## config.mk

```make
export PLATFORM = ihp-sg13g2
export DESIGN_NAME = serial_word_timing_gen
export DESIGN_NICKNAME = d
export VERILOG_FILES = /design/src/rtl/litton_timing_pkg.sv /design/src/rtl/gray_phase_ctr.sv /design/src/rtl/serial_word_timing_gen.sv
export SDC_FILE = /design/constraint.sdc
export NUM_CORES = 1
export LEC_CHECK = 0
export ABC_CLOCK_PERIOD_IN_PS = 2600
export BUFFER_PORTS_ARGS = -buffer_cell sg13g2_buf_1
export CAP_MARGIN = 30
export CORE_MARGIN = 30
export CORE_UTILIZATION = 60
export DETAILED_ROUTE_END_ITERATION = 8
export GPL_TIMING_DRIVEN = 0
export MAX_ROUTING_LAYER = Metal4
export PLACE_DENSITY = 0.89
export SYNTH_ARGS = -nofsm -noshare
export SYNTH_HDL_FRONTEND = slang
export SYNTH_HIERARCHICAL = 1
export SYNTH_SLANG_ARGS = --single-unit
```

## constraint.sdc

```tcl
create_clock -name CLK -period 2.6 [get_ports CLK]
set_input_delay 0.39 -clock CLK [delete_from_list [all_inputs] [get_ports CLK]]
set_output_delay 0.39 -clock CLK [all_outputs]
set_load 0.01 [all_outputs]
```

## src/rtl/litton_timing_pkg.sv

```systemverilog
// Shared definitions for the serial word-timing generator: state enum,
// Gray phase sequence and default drum geometry.
package litton_timing_pkg;

  typedef enum logic {
    UNLOCKED = 1'b0,
    RUN      = 1'b1
  } state_e;

  // Phase pair sequence 00 -> 01 -> 11 -> 10 -> 00
  localparam logic [1:0] PH_S0 = 2'b00;
  localparam logic [1:0] PH_S1 = 2'b01;
  localparam logic [1:0] PH_S2 = 2'b11;
  localparam logic [1:0] PH_S3 = 2'b10;

  localparam int DEF_WORD_BITS  = 40;
  localparam int DEF_ADDR_BITS  = 7;
  localparam int DEF_NUM_WORDS  = 128;
  localparam int DEF_SYNC_POS   = 31;
  localparam int DEF_ADDR_START = 32;

  function automatic logic [1:0] gray_step(input logic [1:0] ph);
    logic [1:0] nxt;
    case (ph)
      PH_S0:   nxt = PH_S1;
      PH_S1:   nxt = PH_S2;
      PH_S2:   nxt = PH_S3;
      default: nxt = PH_S0;
    endcase
    return nxt;
  endfunction

endpackage

```

## src/rtl/gray_phase_ctr.sv

```systemverilog
// Two-bit Gray phase stepper; load to 00 has priority over a step.
module gray_phase_ctr
  import litton_timing_pkg::*;
(
  input  logic       i_clk,
  input  logic       i_rst,
  input  logic       i_en,
  input  logic       i_load,
  input  logic       i_step,
  output logic [1:0] o_ph
);

  logic [1:0] r_ph;

  always_ff @(posedge i_clk or posedge i_rst) begin
    if (i_rst) begin
      r_ph <= PH_S0;
    end else if (i_en) begin
      if (i_load)      r_ph <= PH_S0;
      else if (i_step) r_ph <= gray_step(r_ph);
    end
  end

  assign o_ph = r_ph;

endmodule

```

## src/rtl/serial_word_timing_gen.sv

```systemverilog
// Word-timing generator: bit/word counters, sync, serial address, phase pair,
// index lock and slip. SERIAL_WORD_ADDR_PARITY_EN adds a parity bit and PAR_ERR.
module serial_word_timing_gen
  import litton_timing_pkg::*;
#(
  parameter int WORD_BITS  = DEF_WORD_BITS,
  parameter int ADDR_BITS  = DEF_ADDR_BITS,
  parameter int NUM_WORDS  = DEF_NUM_WORDS,
  parameter int SYNC_POS   = DEF_SYNC_POS,
  parameter int ADDR_START = DEF_ADDR_START,
  localparam int CW        = $clog2(WORD_BITS)
) (
  input  logic                 CLK,
  input  logic                 RST,
  input  logic                 EN,
  input  logic                 RESYNC,
  output logic [CW-1:0]        BIT_CNT,
  output logic [ADDR_BITS-1:0] WORD_ADR,
  output logic                 WORD_START,
  output logic                 SYNC,
  output logic                 ADR_SER,
  output logic [1:0]           T_PH,
  output logic                 LOCK,
  output logic                 SLIP
`ifdef SERIAL_WORD_ADDR_PARITY_EN
  ,
  input  logic                 ADR_CHK,
  output logic                 PAR_ERR
`endif
);

`ifdef SERIAL_WORD_ADDR_PARITY_EN
  localparam int ADDR_END = ADDR_START + ADDR_BITS;
`else
  localparam int ADDR_END = ADDR_START + ADDR_BITS - 1;
`endif

  generate
    if (WORD_BITS < 16 || NUM_WORDS < 2 || NUM_WORDS > 2**ADDR_BITS ||
        ADDR_END > WORD_BITS - 1 || SYNC_POS + 2 > WORD_BITS - 1) begin : g_bad_param
      $fatal(1, "serial_word_timing_gen: illegal geometry parameters");
    end
  endgenerate

  state_e               r_state, w_state_nxt;
  logic [CW-1:0]        r_bit_cnt, w_bit_nxt;
  logic [ADDR_BITS-1:0] r_word_adr, w_adr_nxt;
  logic                 r_word_start, r_sync, r_adr_ser, r_slip;
  logic                 w_slip_nxt, w_ph_load, w_ph_step;
  logic                 w_lock_nxt, w_ws_nxt, w_sync_nxt, w_ser_nxt;
  logic                 w_wrap, w_last;

  assign w_wrap = (r_bit_cnt == CW'(WORD_BITS - 1));
  assign w_last = (r_word_adr == ADDR_BITS'(NUM_WORDS - 1));

  always_comb begin
    w_state_nxt = r_state;
    w_bit_nxt   = r_bit_cnt;
    w_adr_nxt   = r_word_adr;
    w_slip_nxt  = r_slip;
    w_ph_load   = 1'b0;
    w_ph_step   = 1'b0;
    case (r_state)
      UNLOCKED: begin
        if (RESYNC) begin
          w_state_nxt = RUN;
          w_bit_nxt   = '0;
          w_adr_nxt   = '0;
          w_ph_load   = 1'b1;
        end
      end
      default: begin
        // An index mark anywhere but the last bit of the last word is a slip
        if (RESYNC && !(w_wrap && w_last)) begin
          w_slip_nxt = 1'b1;
          w_bit_nxt  = '0;
          w_adr_nxt  = '0;
          w_ph_load  = 1'b1;
        end else if (w_wrap) begin
          w_bit_nxt = '0;
          w_adr_nxt = w_last ? '0 : r_word_adr + 1'b1;
          w_ph_step = 1'b1;
        end else begin
          w_bit_nxt = r_bit_cnt + 1'b1;
        end
      end
    endcase
  end

  // Output decode from next-state values so registered outputs line up with BIT_CNT
  always_comb begin
    w_lock_nxt = (w_state_nxt == RUN);
    w_ws_nxt   = w_lock_nxt && (w_bit_nxt == '0);
    w_sync_nxt = w_lock_nxt &&
                 (((w_bit_nxt >= CW'(SYNC_POS)) && (w_bit_nxt <= CW'(SYNC_POS + 2))) ||
                  (w_bit_nxt >= CW'(WORD_BITS - 2)));
    w_ser_nxt  = 1'b0;
    for (int i = 0; i < ADDR_BITS; i++) begin
      if (w_bit_nxt == CW'(ADDR_START + i)) w_ser_nxt = w_adr_nxt[i];
    end
`ifdef SERIAL_WORD_ADDR_PARITY_EN
    if (w_bit_nxt == CW'(ADDR_START + ADDR_BITS)) w_ser_nxt = ~^w_adr_nxt;
`endif
    w_ser_nxt = w_ser_nxt && w_lock_nxt;
  end

  always_ff @(posedge CLK or posedge RST) begin
    if (RST) begin
      r_state      <= UNLOCKED;
      r_bit_cnt    <= '0;
      r_word_adr   <= '0;
      r_word_start <= 1'b0;
      r_sync       <= 1'b0;
      r_adr_ser    <= 1'b0;
      r_slip       <= 1'b0;
    end else if (EN) begin
      r_state      <= w_state_nxt;
      r_bit_cnt    <= w_bit_nxt;
      r_word_adr   <= w_adr_nxt;
      r_word_start <= w_ws_nxt;
      r_sync       <= w_sync_nxt;
      r_adr_ser    <= w_ser_nxt;
      r_slip       <= w_slip_nxt;
    end
  end

`ifdef SERIAL_WORD_ADDR_PARITY_EN
  logic r_par_err;

  // ADR_CHK echoes the bit currently on ADR_SER
  always_ff @(posedge CLK or posedge RST) begin
    if (RST) begin
      r_par_err <= 1'b0;
    end else if (EN) begin
      r_par_err <= (r_state == RUN) &&
                   (r_bit_cnt >= CW'(ADDR_START)) && (r_bit_cnt <= CW'(ADDR_END)) &&
                   (ADR_CHK != r_adr_ser);
    end
  end

  assign PAR_ERR = r_par_err;
`endif

  gray_phase_ctr u_phase (
    .i_clk  (CLK),
    .i_rst  (RST),
    .i_en   (EN),
    .i_load (w_ph_load),
    .i_step (w_ph_step),
    .o_ph   (T_PH)
  );

  assign BIT_CNT    = r_bit_cnt;
  assign WORD_ADR   = r_word_adr;
  assign WORD_START = r_word_start;
  assign SYNC       = r_sync;
  assign ADR_SER    = r_adr_ser;
  assign LOCK       = (r_state == RUN);
  assign SLIP       = r_slip;

endmodule

```

-- Word level (Yosys, flattened, before mapping)
Cells that the tools add are included.
- register bits: 20
- input port bits: 4
- output and inout port bits: 20
- logic and storage cells: 63
- add/sub/neg operators: 2
- order comparisons: 3
- equality and inequality tests: 11
- muxes and demuxes: 26
- reductions and logical operators: 13
- operators with widths (operator ; number):
    $eq 6x6->1 const B ; 8
    $mux 7 ; 5
    $mux 6 ; 4
    $mux 1 ; 14
    $add 7x1->7 const B ; 1
    $eq 7x7->1 const B ; 1
    $add 6x1->6 const B ; 1
    $ge 6x5->1 const B ; 1
    $ge 6x6->1 const B ; 1
    $le 6x6->1 const B ; 1
    $logic_and 1x1->1 ; 6
    $logic_not 6->1 ; 1
    $pmux 2 s3 ; 1
    $mux 2 ; 2
    $reduce_and 3->1 ; 1
    $eq 2x1->1 const B ; 1
    $eq 2x2->1 const B ; 1
    $logic_not 2->1 ; 1
    $reduce_and 2->1 ; 1
    $reduce_bool 2->1 ; 1
    $logic_not 1->1 ; 1
    $logic_or 1x1->1 ; 1

-- Longest topological paths before layout
Gate-level depths: netlist of the first run.
- word-level depth: 15
- mapped depth: 9
- gate-level depth less buffers: 7

-- Cells and area by module
The synthesis of the first run kept the hierarchy.
- by module, submodules not included (module ; times used ; cells an instance ; area each (um2) ; seq. area each (um2)):
    serial_word_timing_gen ; 1 ; 193 ; 2536.4 ; 881.8
    gray_phase_ctr ; 1 ; 10 ; 163.3 ; 98.0

-- Least setup slack after synthesis of the first run
Ideal clock, no wire load.
- kind: reg-to-reg
- start: reg r_bit_cnt[1], in the netlist BIT_CNT[1]
- end: reg r_word_adr[4], in the netlist WORD_ADR[4]
- setup time: 117 ps
- data arrival time: 1187 ps
- data required time: 2483 ps
- path slack: 1295 ps
- cell stages (with the launch flop): 8
- buffers on the path: 1
- clock period less this slack: 1305 ps
- path through: dfrbpq_1 -> nand3_1 -> nor3_2 -> a22oi_1 -> buf_4 -> nand2b_2 -> nor4_2 -> a21o_1
- word-level cells in the longest chain between the ends: 6
- elaborated cells on any way between the ends: 7
- classes of those cells: 1 x eq/ne; 3 x mux; 3 x reduce/logical
- ends and longest elaborated chain (element ; line ; RTL):
    start, declared ; serial_word_timing_gen.sv:46 ; logic [CW-1:0] r_bit_cnt, w_bit_nxt;
    start signal, assigned ; serial_word_timing_gen.sv:118 ; r_bit_cnt <= w_bit_nxt;
    $eq 6x6->1 (*) ; serial_word_timing_gen.sv:53 ; assign w_wrap = (r_bit_cnt == CW'(WORD_BITS - 1));
    $logic_and 1x1->1 ; serial_word_timing_gen.sv:74 ; if (RESYNC && !(w_wrap && w_last)) begin
    $logic_not 1->1 ; serial_word_timing_gen.sv:74 ;
    $logic_and 1x1->1 ; serial_word_timing_gen.sv:74 ;
    $mux 7 (*) ; serial_word_timing_gen.sv:74 ;
    $mux 7 (*) ; serial_word_timing_gen.sv:63 ; case (r_state)
    end signal, assigned ; serial_word_timing_gen.sv:119 ; r_word_adr <= w_adr_nxt;
    end, declared ; serial_word_timing_gen.sv:47 ; logic [ADDR_BITS-1:0] r_word_adr, w_adr_nxt;
Every way passes the cells marked *; elsewhere a longest branch is shown, timed or not.
A chain may end at the register's enable or synchronous reset.

-- Worst setup path in the final report of the first run
- start: reg r_bit_cnt[1], in the netlist BIT_CNT[1]
- end: reg r_bit_cnt[4], in the netlist BIT_CNT[4]
- word-level cells in the longest chain between the ends: 6
- elaborated cells on any way between the ends: 8
- classes of those cells: 1 x add/sub; 1 x eq/ne; 3 x mux; 3 x reduce/logical
- ends and longest elaborated chain (element ; line):
    parallel branches: the longest is 4 deep, another holds $add 6x1->6 ; n/a
    $mux 6 (*) ; serial_word_timing_gen.sv:74
    $mux 6 (*) ; serial_word_timing_gen.sv:63
Every way passes the cells marked *.

==> results.sh, run 1 <==
export IMPL_outcome="finished, final reports clean"
export IMPL_cts_resized=0
export IMPL_synth_warnings=4
export IMPL_drc=0
export IMPL_setup_viol=0
export IMPL_finalClockSkew_ns=0.00619
export IMPL_syn2layout_area_growth_pct=12.7
export IMPL_final_cell_mix="buf_1 (50), o21ai_1 (33), dfrbpq_1 (20)"
export IMPL_cts_buffers=5
export IMPL_num_fill_cells=218
export IMPL_critPathCaptureType="flop"
export IMPL_max_slew_worst_pin_slew_ns=0.382
export IMPL_period_share_pct=70.2
export IMPL_ys_seq_area_share_pct=36.3
export IMPL_clk_path_buf_depth=2
export IMPL_metal4_usage_pct=0.345
export IMPL_p_leak_nw=90.0
export IMPL_synth_area_sq_um=2700
export IMPL_required_ns=2.69
export IMPL_die_area_sq_um=16100
export IMPL_powerDensity_nw_per_um2=195
export IMPL_postSynthCellCount=203
export IMPL_crit_path_start_kind="flop"
export IMPL_relSlewSlack_pct=84.8
export IMPL_io_pins=24
export IMPL_critPathMaxFanout=8
export IMPL_vias=1632
export IMPL_antenna_found_initial=0
export IMPL_hp_class="flop to flop"
export IMPL_io_buffers=23
export IMPL_path_class="flop to flop"
export IMPL_grt_metal2_usage_pct=13.7
export IMPL_grt_overflow=0
export IMPL_avgViaCountPerCell=6.55
export IMPL_finalHoldViolations=0
export IMPL_syn_nets=207
export IMPL_multi_input_area_sq_um=1570
export IMPL_grt_pass1_vias=1571
export IMPL_report_final_slew_viol_count=0
export IMPL_antenna_left=0
export IMPL_root_buffer="buf_2"
export IMPL_clock_latency_ns=0.20
export IMPL_grt_use_metal3_pct=8.04
export IMPL_drive_gt1_share_pct=4.42
export IMPL_fin_nets=255
export IMPL_dr_pass1_iters=4
export IMPL_fp_coreArea_sq_um=4290
export IMPL_first_iter_violations=134
export IMPL_grt_busiest_layer="Metal2"
export IMPL_htree_levels=2
export IMPL_ys_ff_latch=20
export IMPL_dp_hpwl_um=4840
export IMPL_hold_buffers=0
export IMPL_grt_start_max_net_pins=9
export IMPL_diodes=0
export IMPL_start_util_pct=63.0
export IMPL_whs_ns=0.288
export IMPL_clock_sinks=20
export IMPL_dieWidth_um=127
export IMPL_wirelength_um=6150
export IMPL_post_cts_setup_buffer_count=0
export IMPL_place_gp_congestion=0.578
export IMPL_wl_per_cell_um=24.7
export IMPL_layout_commonest_cell="buf_1"
export IMPL_die_y_um=127
export IMPL_drv_fanout=0
export IMPL_netlist_area_leader_share_pct=36.3
export IMPL_worst_ep_arrival_time_ns=1.91
export IMPL_rsz0062_at_grt="no"
export IMPL_syn_avg_cell_area_sq_um=13.3
export IMPL_grt_use_total_pct=7.41
export IMPL_yosysTopAreaCell="dfrbpq_1"
export IMPL_synthTopCellsByArea="dfrbpq_1 (36%), o21ai_1 (11%), nand2_1 (4.6%), a21oi_1 (4.4%), a21o_1 (3.8%)"
export IMPL_min_period_ns=1.83
export IMPL_maxCapViolCount=0
export IMPL_fmaxAchievable_ghz=0.548
export IMPL_ys_types=29
export IMPL_clk_pin_slew_worst_paths_ns=0.06
export IMPL_finalSetupTns_ns=0
export IMPL_seqCellArea_sq_um=980
export IMPL_num_rows=17
export IMPL_ir_drop_v=0.00196
export IMPL_cts_tree="built"
export IMPL_grt_pass1_wl_um=9720
export IMPL_taps=0
-- worst paths after layout --
path / start / endpoint / slack (ns) / depth (start not counted)
setup / recovery: BIT_CNT[1]$_DFFE_PP0P_ / BIT_CNT[4]$_DFFE_PP0P_ / 0.77 / 9
hold / removal: SLIP$_DFFE_PP0P_ / SLIP$_DFFE_PP0P_ / 0.29 / 1
setup reg to reg: BIT_CNT[1]$_DFFE_PP0P_ / BIT_CNT[4]$_DFFE_PP0P_ / 0.77 / 9
hold reg to reg: SLIP$_DFFE_PP0P_ / SLIP$_DFFE_PP0P_ / 0.29 / 1
max in group asynchronous: RST / SYNC$_DFFE_PP0P_ / 1.53 / 4
min in group asynchronous: RST / u_phase/o_ph[1]$_DFFE_PP0P_ / 0.42 / 2
-- report_power, final --
part | internal (mW) | switching [mW]
clock | 0.0383 | 0.0653
combinational | 0.0243 | 0.0459
sequential | 0.416 | 0.00336
-- synth_stat cells --
library cell  instances
nor4_1                4
a21o_1                8
xor2_1                3
mux2_1                1
a221oi_1              1
nand2_1              17
a22oi_1               3
nor2_1               12
inv_1                13
nor3_2                2
nor2_2                1
nand2b_2              1
xnor2_1               2
and2_1                6
and4_1                2
dfrbpq_1             20
nand2b_1              4
nand3b_1              3
and3_1                4
o21ai_1              33
nor4_2                1
nor2b_1               8
or2_1                 3
buf_1                 9
nor3_1                8
buf_4                 1
nand3_1              11
a21oi_1              13
nand4_1               9
-- cell families after synthesis --
logic type                share of synthesized area, %
and+or+nand+nor                                   33.8
AOI/OAI and AO/OA                                 21.0
muxes                                            0.672
buffers and inverters                             5.58
DFF                                               36.3
xor gates and xnor gates                          2.69
-- per-stage QoR --
stage	util (%)	power [mW]	cell area [sq um]	setup slack, ns	cells
2_1_floorplan	-	0.472	2700	1.30	203
3_3_place_gp	66.9	0.489	2870	1.06	226
3_5_place_dp	69.9	0.495	3000	0.830	244
4_1_cts	71.0	0.597	3040	0.807	249
5_1_grt	71.0	0.614	3040	0.644	249
6_report	71.0	0.593	3040	0.775	249
-- registers in the layout (all words and copies together) (netlist names) --
register	count
LOCK	1
u_phase/o_ph	2
WORD_ADR	7
SLIP	1
WORD_START	1
SYNC	1
ADR_SER	1
BIT_CNT	6
-- layout make-up --
type	count	share of cell area, %
multi-input combinational	160	51.6
timing repair buffer	41	9.78
inverter	13	2.33
sequential	20	32.2
clock buffer	5	1.49
buffer	10	2.62
-- critical path, cell delays in order, from the launching register on --
cell      delay, ns
dfrbpq_1       0.24
nand3_1        0.30
nor3_2         0.27
a22oi_1        0.11
buf_4          0.09
buf_1          0.14
nor2_2         0.10
buf_1          0.20
a21o_1         0.15
a21o_1         0.10
-- layer usage --
metal	up-vias	wire length, um
Metal5	-	0
Metal1	824	-
Metal4	0	446
Metal3	77	2710
Metal2	731	2990
Note: power is estimated with default switching activity, not from simulation.
==> inputs of run 2 (changes only) <==
--- a/config.mk
+++ b/config.mk
@@ -5,15 +5,15 @@
 export SDC_FILE = /design/constraint.sdc
 export NUM_CORES = 1
 export LEC_CHECK = 0
-export ABC_CLOCK_PERIOD_IN_PS = 2600
+export ABC_CLOCK_PERIOD_IN_PS = 1700
 export BUFFER_PORTS_ARGS = -buffer_cell sg13g2_buf_1
 export CAP_MARGIN = 30
 export CORE_MARGIN = 30
-export CORE_UTILIZATION = 60
+export CORE_UTILIZATION = 58
 export DETAILED_ROUTE_END_ITERATION = 8
 export GPL_TIMING_DRIVEN = 0
 export MAX_ROUTING_LAYER = Metal4
-export PLACE_DENSITY = 0.89
+export PLACE_DENSITY = 0.86
 export SYNTH_ARGS = -nofsm -noshare
 export SYNTH_HDL_FRONTEND = slang
 export SYNTH_HIERARCHICAL = 1
==> constraint.sdc (replaced) <==
create_clock -name CLK -period 1.7 [get_ports CLK]
set_input_delay 0.255 -clock CLK [delete_from_list [all_inputs] [get_ports CLK]]
set_output_delay 0.255 -clock CLK [all_outputs]
set_load 0.01 [all_outputs]
==> results.sh, run 2 (synthesized netlist as in run 1, its figures left out) <==
export IMPL_outcome="finished, final reports clean"
export IMPL_crit_buf_inv=4
export IMPL_num_rows=17
export IMPL_htree_levels=2
export IMPL_vias=1659
export IMPL_worst_ep_arrival_time_ns=1.69
export IMPL_drc=0
export IMPL_dpl_instance_area_sq_um=3000
export IMPL_clk_pin_slew_worst_paths_ns=0.06
export IMPL_required_ns=1.78
export IMPL_drv_fanout=0
export IMPL_max_slew_worst_pin_slew_ns=0.242
export IMPL_powerDensity_nw_per_um2=293
export IMPL_syn2layout_area_growth_pct=14.9
export IMPL_die_area_sq_um=16400
export IMPL_finalHoldViolations=0
export IMPL_place_gp_congestion=0.576
export IMPL_maxCapViolCount=0
export IMPL_crit_top_cell="buf_1"
export IMPL_critical_path_top_delay_family="simple AND/OR/NAND/NOR gates"
export IMPL_clock_sinks=20
export IMPL_hp_class="input pin to asynchronous set/reset pin"
export IMPL_wl_metal3_um=2690
export IMPL_cts_buffers=5
export IMPL_dr_wl_metal4_um=451
export IMPL_min_period_ns=1.61
export IMPL_diodes=0
export IMPL_largest_reg_flops=7
export IMPL_path_cells="buf_1 > buf_2 > nand2b_1 > nor3_2 > a22oi_1 > buf_4 > buf_1 > nand2b_2 > o21ai_1 > a21o_1"
export IMPL_root_buffer="buf_2"
export IMPL_grt_use_total_pct=7.52
export IMPL_io_pins=24
export IMPL_fp_coreArea_sq_um=4350
export IMPL_place_ws_ns=-0.0546
export IMPL_grt_start_max_net_pins=9
export IMPL_drive_gt1_share_pct=5.88
export IMPL_fmaxAchievable_ghz=0.621
export IMPL_wl_metal2_um=3170
export IMPL_wl_per_cell_um=24.7
export IMPL_fin_nets=261
export IMPL_period_share_pct=94.7
export IMPL_path_class="flop to flop"
export IMPL_report_final_slew_viol_count=0
export IMPL_crit_path_start_kind="flop"
export IMPL_slowest_stage="nand2b_2"
export IMPL_dr_pass1_iters=4
export IMPL_grt_pass1_wl_um=10000
export IMPL_setup_viol=0
export IMPL_start_util_pct=62.1
export IMPL_die_y_um=128
export IMPL_max_stage_delay_ns=0.20
export IMPL_p_leak_nw=89.4
export IMPL_relSlewSlack_pct=90.4
export IMPL_finalClockSkew_ns=0.00807
export IMPL_finalWorstSetupSlack_ns=0.0898
export IMPL_whs_ns=0.290
export IMPL_dp_hpwl_um=5010
export IMPL_grt_pass1_vias=1583
export IMPL_ir_drop_v=0.00317
export IMPL_antenna_left=0
export IMPL_layout_commonest_cell="buf_1"
export IMPL_critPathCaptureType="flop"
export IMPL_final_cell_mix="buf_1 (53), o21ai_1 (33), dfrbpq_1 (20)"
export IMPL_dieWidth_um=128
export IMPL_avgViaCountPerCell=6.51
export IMPL_antenna_found_initial=0
export IMPL_clk_path_buf_depth=2
export IMPL_stdcell_area_sq_um=3100
export IMPL_clock_latency_ns=0.19
export IMPL_wirelength_um=6310
export IMPL_first_iter_violations=187
export IMPL_grt_overflow=0
export IMPL_taps=0
export IMPL_io_buffers=23
export IMPL_cts_tree="built"
export IMPL_critPathMaxFanout=8
run 2: repair_timing:
item	in CTS	in global routing
hold endpoints to repair	0	0
hold buffers	0	0
setup buffers	4	2
pin swaps	1	1
gates resized for setup	1	3
endpoints found under the setup margin	8	13
run 2: path summary, 6_finish.rpt:
kind	startpoint	end	slack, ns	depth (start not counted)
max in group asynchronous	RST	WORD_START$_DFFE_PP0P_	0.76	4
worst max-delay path	BIT_CNT[3]$_DFFE_PP0P_	WORD_ADR[4]$_DFFE_PP0P_	0.09	10
worst min register to register	SLIP$_DFFE_PP0P_	SLIP$_DFFE_PP0P_	0.29	1
worst min-delay path	RST	u_phase/o_ph[1]$_DFFE_PP0P_	0.29	2
min in group CLK	SLIP$_DFFE_PP0P_	SLIP$_DFFE_PP0P_	0.29	1
worst max register to register	BIT_CNT[3]$_DFFE_PP0P_	WORD_ADR[4]$_DFFE_PP0P_	0.09	10
run 2: worst register-to-register path, delay by kind of cell, from the launching register on:
kind | cells | stage delay [ns]
AO/OA/AOI/OAI | 3 | 0.37
buffers and inverters | 4 | 0.44
flip-flops | 1 | 0.19
AND/OR/NAND/NOR | 3 | 0.50
run 2: routing by layer:
| layer | part of all wire, % | track usage [%] |
|---|---|---|
| Metal2 | 50 | 14.1 |
| Metal4 | 7.1 | 0.313 |
| Metal3 | 43 | 8.00 |
| Metal5 | 0 | - |
run 2: metrics by stage:
stage	cells	setup TNS, ns	power [mW]	utilization, %
CTS	253	0	0.910	70.7
finish	255	0	0.909	71.3
floorplan	203	0	0.721	-
global route	255	-0.0215	0.936	71.3
detailed placement	244	-0.191	0.758	68.9
global placement	226	0	0.748	65.9
run 2: power breakdown:
group | internal (mW) | switching, mW | total [mW]
Combinational | 0.0382 | 0.0704 | 0.109
Clock | 0.0587 | 0.101 | 0.160
Sequential | 0.636 | 0.00472 | 0.641
run 2: layout make-up:
type	instances	area [sq um]
clock buffer	5	45.4
multi-input combinational	160	1580
timing repair buffer	47	347
buffer	10	79.8
sequential	20	980
inverter	13	70.8
fill	230	1250
==> inputs of run 3 (changes only) <==
--- a/config.mk
+++ b/config.mk
@@ -5,15 +5,17 @@
 export SDC_FILE = /design/constraint.sdc
 export NUM_CORES = 1
 export LEC_CHECK = 0
+export ABC_AREA = 1
 export ABC_CLOCK_PERIOD_IN_PS = 1700
 export BUFFER_PORTS_ARGS = -buffer_cell sg13g2_buf_1
 export CAP_MARGIN = 30
 export CORE_MARGIN = 30
-export CORE_UTILIZATION = 58
+export CORE_UTILIZATION = 57
 export DETAILED_ROUTE_END_ITERATION = 8
 export GPL_TIMING_DRIVEN = 0
 export MAX_ROUTING_LAYER = Metal4
 export PLACE_DENSITY = 0.86
+export SETUP_SLACK_MARGIN = 0.5
 export SYNTH_ARGS = -nofsm -noshare
 export SYNTH_HDL_FRONTEND = slang
 export SYNTH_HIERARCHICAL = 1
==> results.sh, run 3 <==
export IMPL_powerDensity_nw_per_um2=313
export IMPL_slowest_stage="dfrbpq_2"
export IMPL_largest_reg_flops=7
export IMPL_stdcell_count=275
export IMPL_worst_ep_arrival_time_ns=2.00
export IMPL_crit_top_cell="buf_1"
export IMPL_dr_pass1_iters=4
export IMPL_dieWidth_um=125
export IMPL_drv_fanout=0
export IMPL_vias=1585
export IMPL_antenna_found_initial=0
export IMPL_grt_overflow=0
export IMPL_wirelength_um=6150
export IMPL_finalSetupTns_ns=-0.638
export IMPL_hp_class="input pin to asynchronous set/reset pin"
export IMPL_p_leak_nw=81.1
export IMPL_power_total_uw=984
export IMPL_hold_buffers=0
export IMPL_grt_pass1_vias=1485
export IMPL_htree_levels=2
export IMPL_fin_nets=278
export IMPL_drive_gt1_share_pct=19.3
export IMPL_fmaxAchievable_ghz=0.523
export IMPL_path_class="flop to flop"
export IMPL_place_gp_congestion=0.620
export IMPL_synth_area_sq_um=2440
export IMPL_min_period_ns=1.91
export IMPL_first_iter_violations=162
export IMPL_diodes=0
export IMPL_max_slew_worst_pin_slew_ns=0.275
export IMPL_finalHoldViolations=0
export IMPL_period_share_pct=112
export IMPL_die_area_sq_um=15700
export IMPL_netlist_area_leader_share_pct=40.1
export IMPL_dp_hpwl_um=4100
export IMPL_yosysMostFrequentCell="nand2_1"
export IMPL_start_util_pct=58.6
export IMPL_post_route_util_pct=75.5
export IMPL_path_cells="nor2_2 > nand2_1 > nor2_2 > nand4_1 > buf_2 > buf_1 > buf_1 > buf_1 > buf_1 > buf_1 > buf_1 > buf_2 > o21ai_1 > nand3_1 > nand2_1 > nand2_1 > nand3_1 > nand2_1 > nand2_2 > nand2_2 > nand2_1"
export IMPL_violations="negative setup slack"
export IMPL_yosysTopAreaCell="dfrbpq_1"
export IMPL_clock_sinks=20
export IMPL_ir_drop_v=0.00305
export IMPL_maxCapViolCount=0
export IMPL_setup_viol=5
export IMPL_syn_avg_cell_area_sq_um=12.3
export IMPL_grt_pass1_wl_um=9120
export IMPL_layout_commonest_cell="buf_1"
export IMPL_die_y_um=125
export IMPL_grt_start_max_net_pins=9
export IMPL_ys_types=24
export IMPL_clock_latency_ns=0.21
export IMPL_ys_flop_type="dfrbpq_1"
export IMPL_fp_coreArea_sq_um=4160
export IMPL_cts_tree="built"
export IMPL_crit_buf_inv=8
export IMPL_io_buffers=23
export IMPL_finalClockSkew_ns=0.0155
export IMPL_critical_path_top_delay_family="simple AND/OR/NAND/NOR gates"
export IMPL_critPathMaxFanout=5
export IMPL_ys_ff_latch=20
export IMPL_max_stage_delay_ns=0.22
export IMPL_clk_path_buf_depth=2
export IMPL_root_buffer="buf_2"
export IMPL_relSlewSlack_pct=89.0
export IMPL_report_final_slew_viol_count=0
export IMPL_crit_path_start_kind="flop"
export IMPL_synth_warnings=4
export IMPL_ys_seq_area_share_pct=40.1
export IMPL_clk_pin_slew_worst_paths_ns=0.08
export IMPL_outcome="finished, violations left"
export IMPL_cts_buffers=5
export IMPL_reg2reg_setup_slack_ns=-0.21
export IMPL_synthTopCellsByArea="dfrbpq_1 (40%), nand2_1 (18%), o21ai_1 (7.4%), nor2_1 (5.6%), inv_1 (5.1%)"
export IMPL_io_pins=24
export IMPL_wl_per_cell_um=22.4
export IMPL_drc=0
export IMPL_required_ns=1.79
export IMPL_rsz0062_at_grt="yes"
export IMPL_avgViaCountPerCell=5.76
export IMPL_postSynthCellCount=198
export IMPL_num_rows=17
export IMPL_taps=0
export IMPL_grt_use_total_pct=7.09
export IMPL_critPathCaptureType="flop"
export IMPL_syn2layout_area_growth_pct=28.8
export IMPL_antenna_left=0
export IMPL_syn_nets=202
export IMPL_synth_top_cells_by_count="nand2_1 (62), inv_1 (23), dfrbpq_1 (20), o21ai_1 (20), nor2_1 (19)"
export IMPL_dp_cells=227
export IMPL_finalWorstSetupSlack_ns=-0.211
export IMPL_final_cell_mix="buf_1 (67), nand2_1 (43), nand2_2 (24)"
run 3: metal layers:
layer   wire length (um)  up-vias  share of wire, %  global-route usage [%]
Metal4               393        0               6.4                  0.0586
Metal5                 0        -                 0                       -
Metal3              2510       81                41                    7.77
Metal1                 -      793                 -                       -
Metal2              3250      711                53                    13.3
run 3: layout make-up:
type,count,area [sq um]
repair buffers,69,533
fillers,200,1020
multi-input cells,149,1370
plain buffers,3,29.0
inverters,26,156
clock buffers,8,67.1
flip-flops and latches,20,989
run 3: repair_timing:
item | in CTS | in global routing
gates resized for setup | 16 | 17
endpoints found under the setup margin | 19 | 19
pin swaps | 11 | 11
setup buffers | 31 | 9
run 3: where the power goes:
part,internal [mW],switching (mW)
combinational,0.0465,0.0927
sequential,0.649,0.00908
clock,0.0782,0.108
total,0.774,0.210
run 3: kinds of logic (layout without fill, tap and decap cells):
kind of cell           count (synthesis)  after routing  synth area share, %
AND/OR/NAND/NOR                      114            114                 37.5
buffers and inverters                 29            106                 7.50
AO/OA/AOI/OAI                         28             28                 10.5
flip-flops                            20             20                 40.1
XOR/XNOR                               6              6                 3.57
multiplexers                           1              1                0.743
run 3: path summary, 6_finish.rpt:
path,start,depth (start not counted),end
min in group CLK,EN,3,u_phase/o_ph[1]$_DFFE_PP0P_
worst min register to register,SLIP$_DFFE_PP0P_,1,SLIP$_DFFE_PP0P_
worst max-delay path,BIT_CNT[3]$_DFFE_PP0P_,21,ADR_SER$_DFFE_PP0P_
worst min-delay path,RST,2,u_phase/o_ph[0]$_DFFE_PP0P_
max in group asynchronous,RST,4,WORD_ADR[3]$_DFFE_PP0P_
worst max register to register,BIT_CNT[3]$_DFFE_PP0P_,21,ADR_SER$_DFFE_PP0P_
run 3: through the flow:
step	instance area (sq um)	setup slack (ns)	hold WS, ns
3_3_place_gp	2610	-0.421	0.270
2_1_floorplan	2450	-0.0761	0.289
6_report	3140	-0.211	0.279
5_1_grt	3140	-0.328	0.266
4_1_cts	3020	-0.0515	0.263
3_5_place_dp	2660	-0.465	0.280
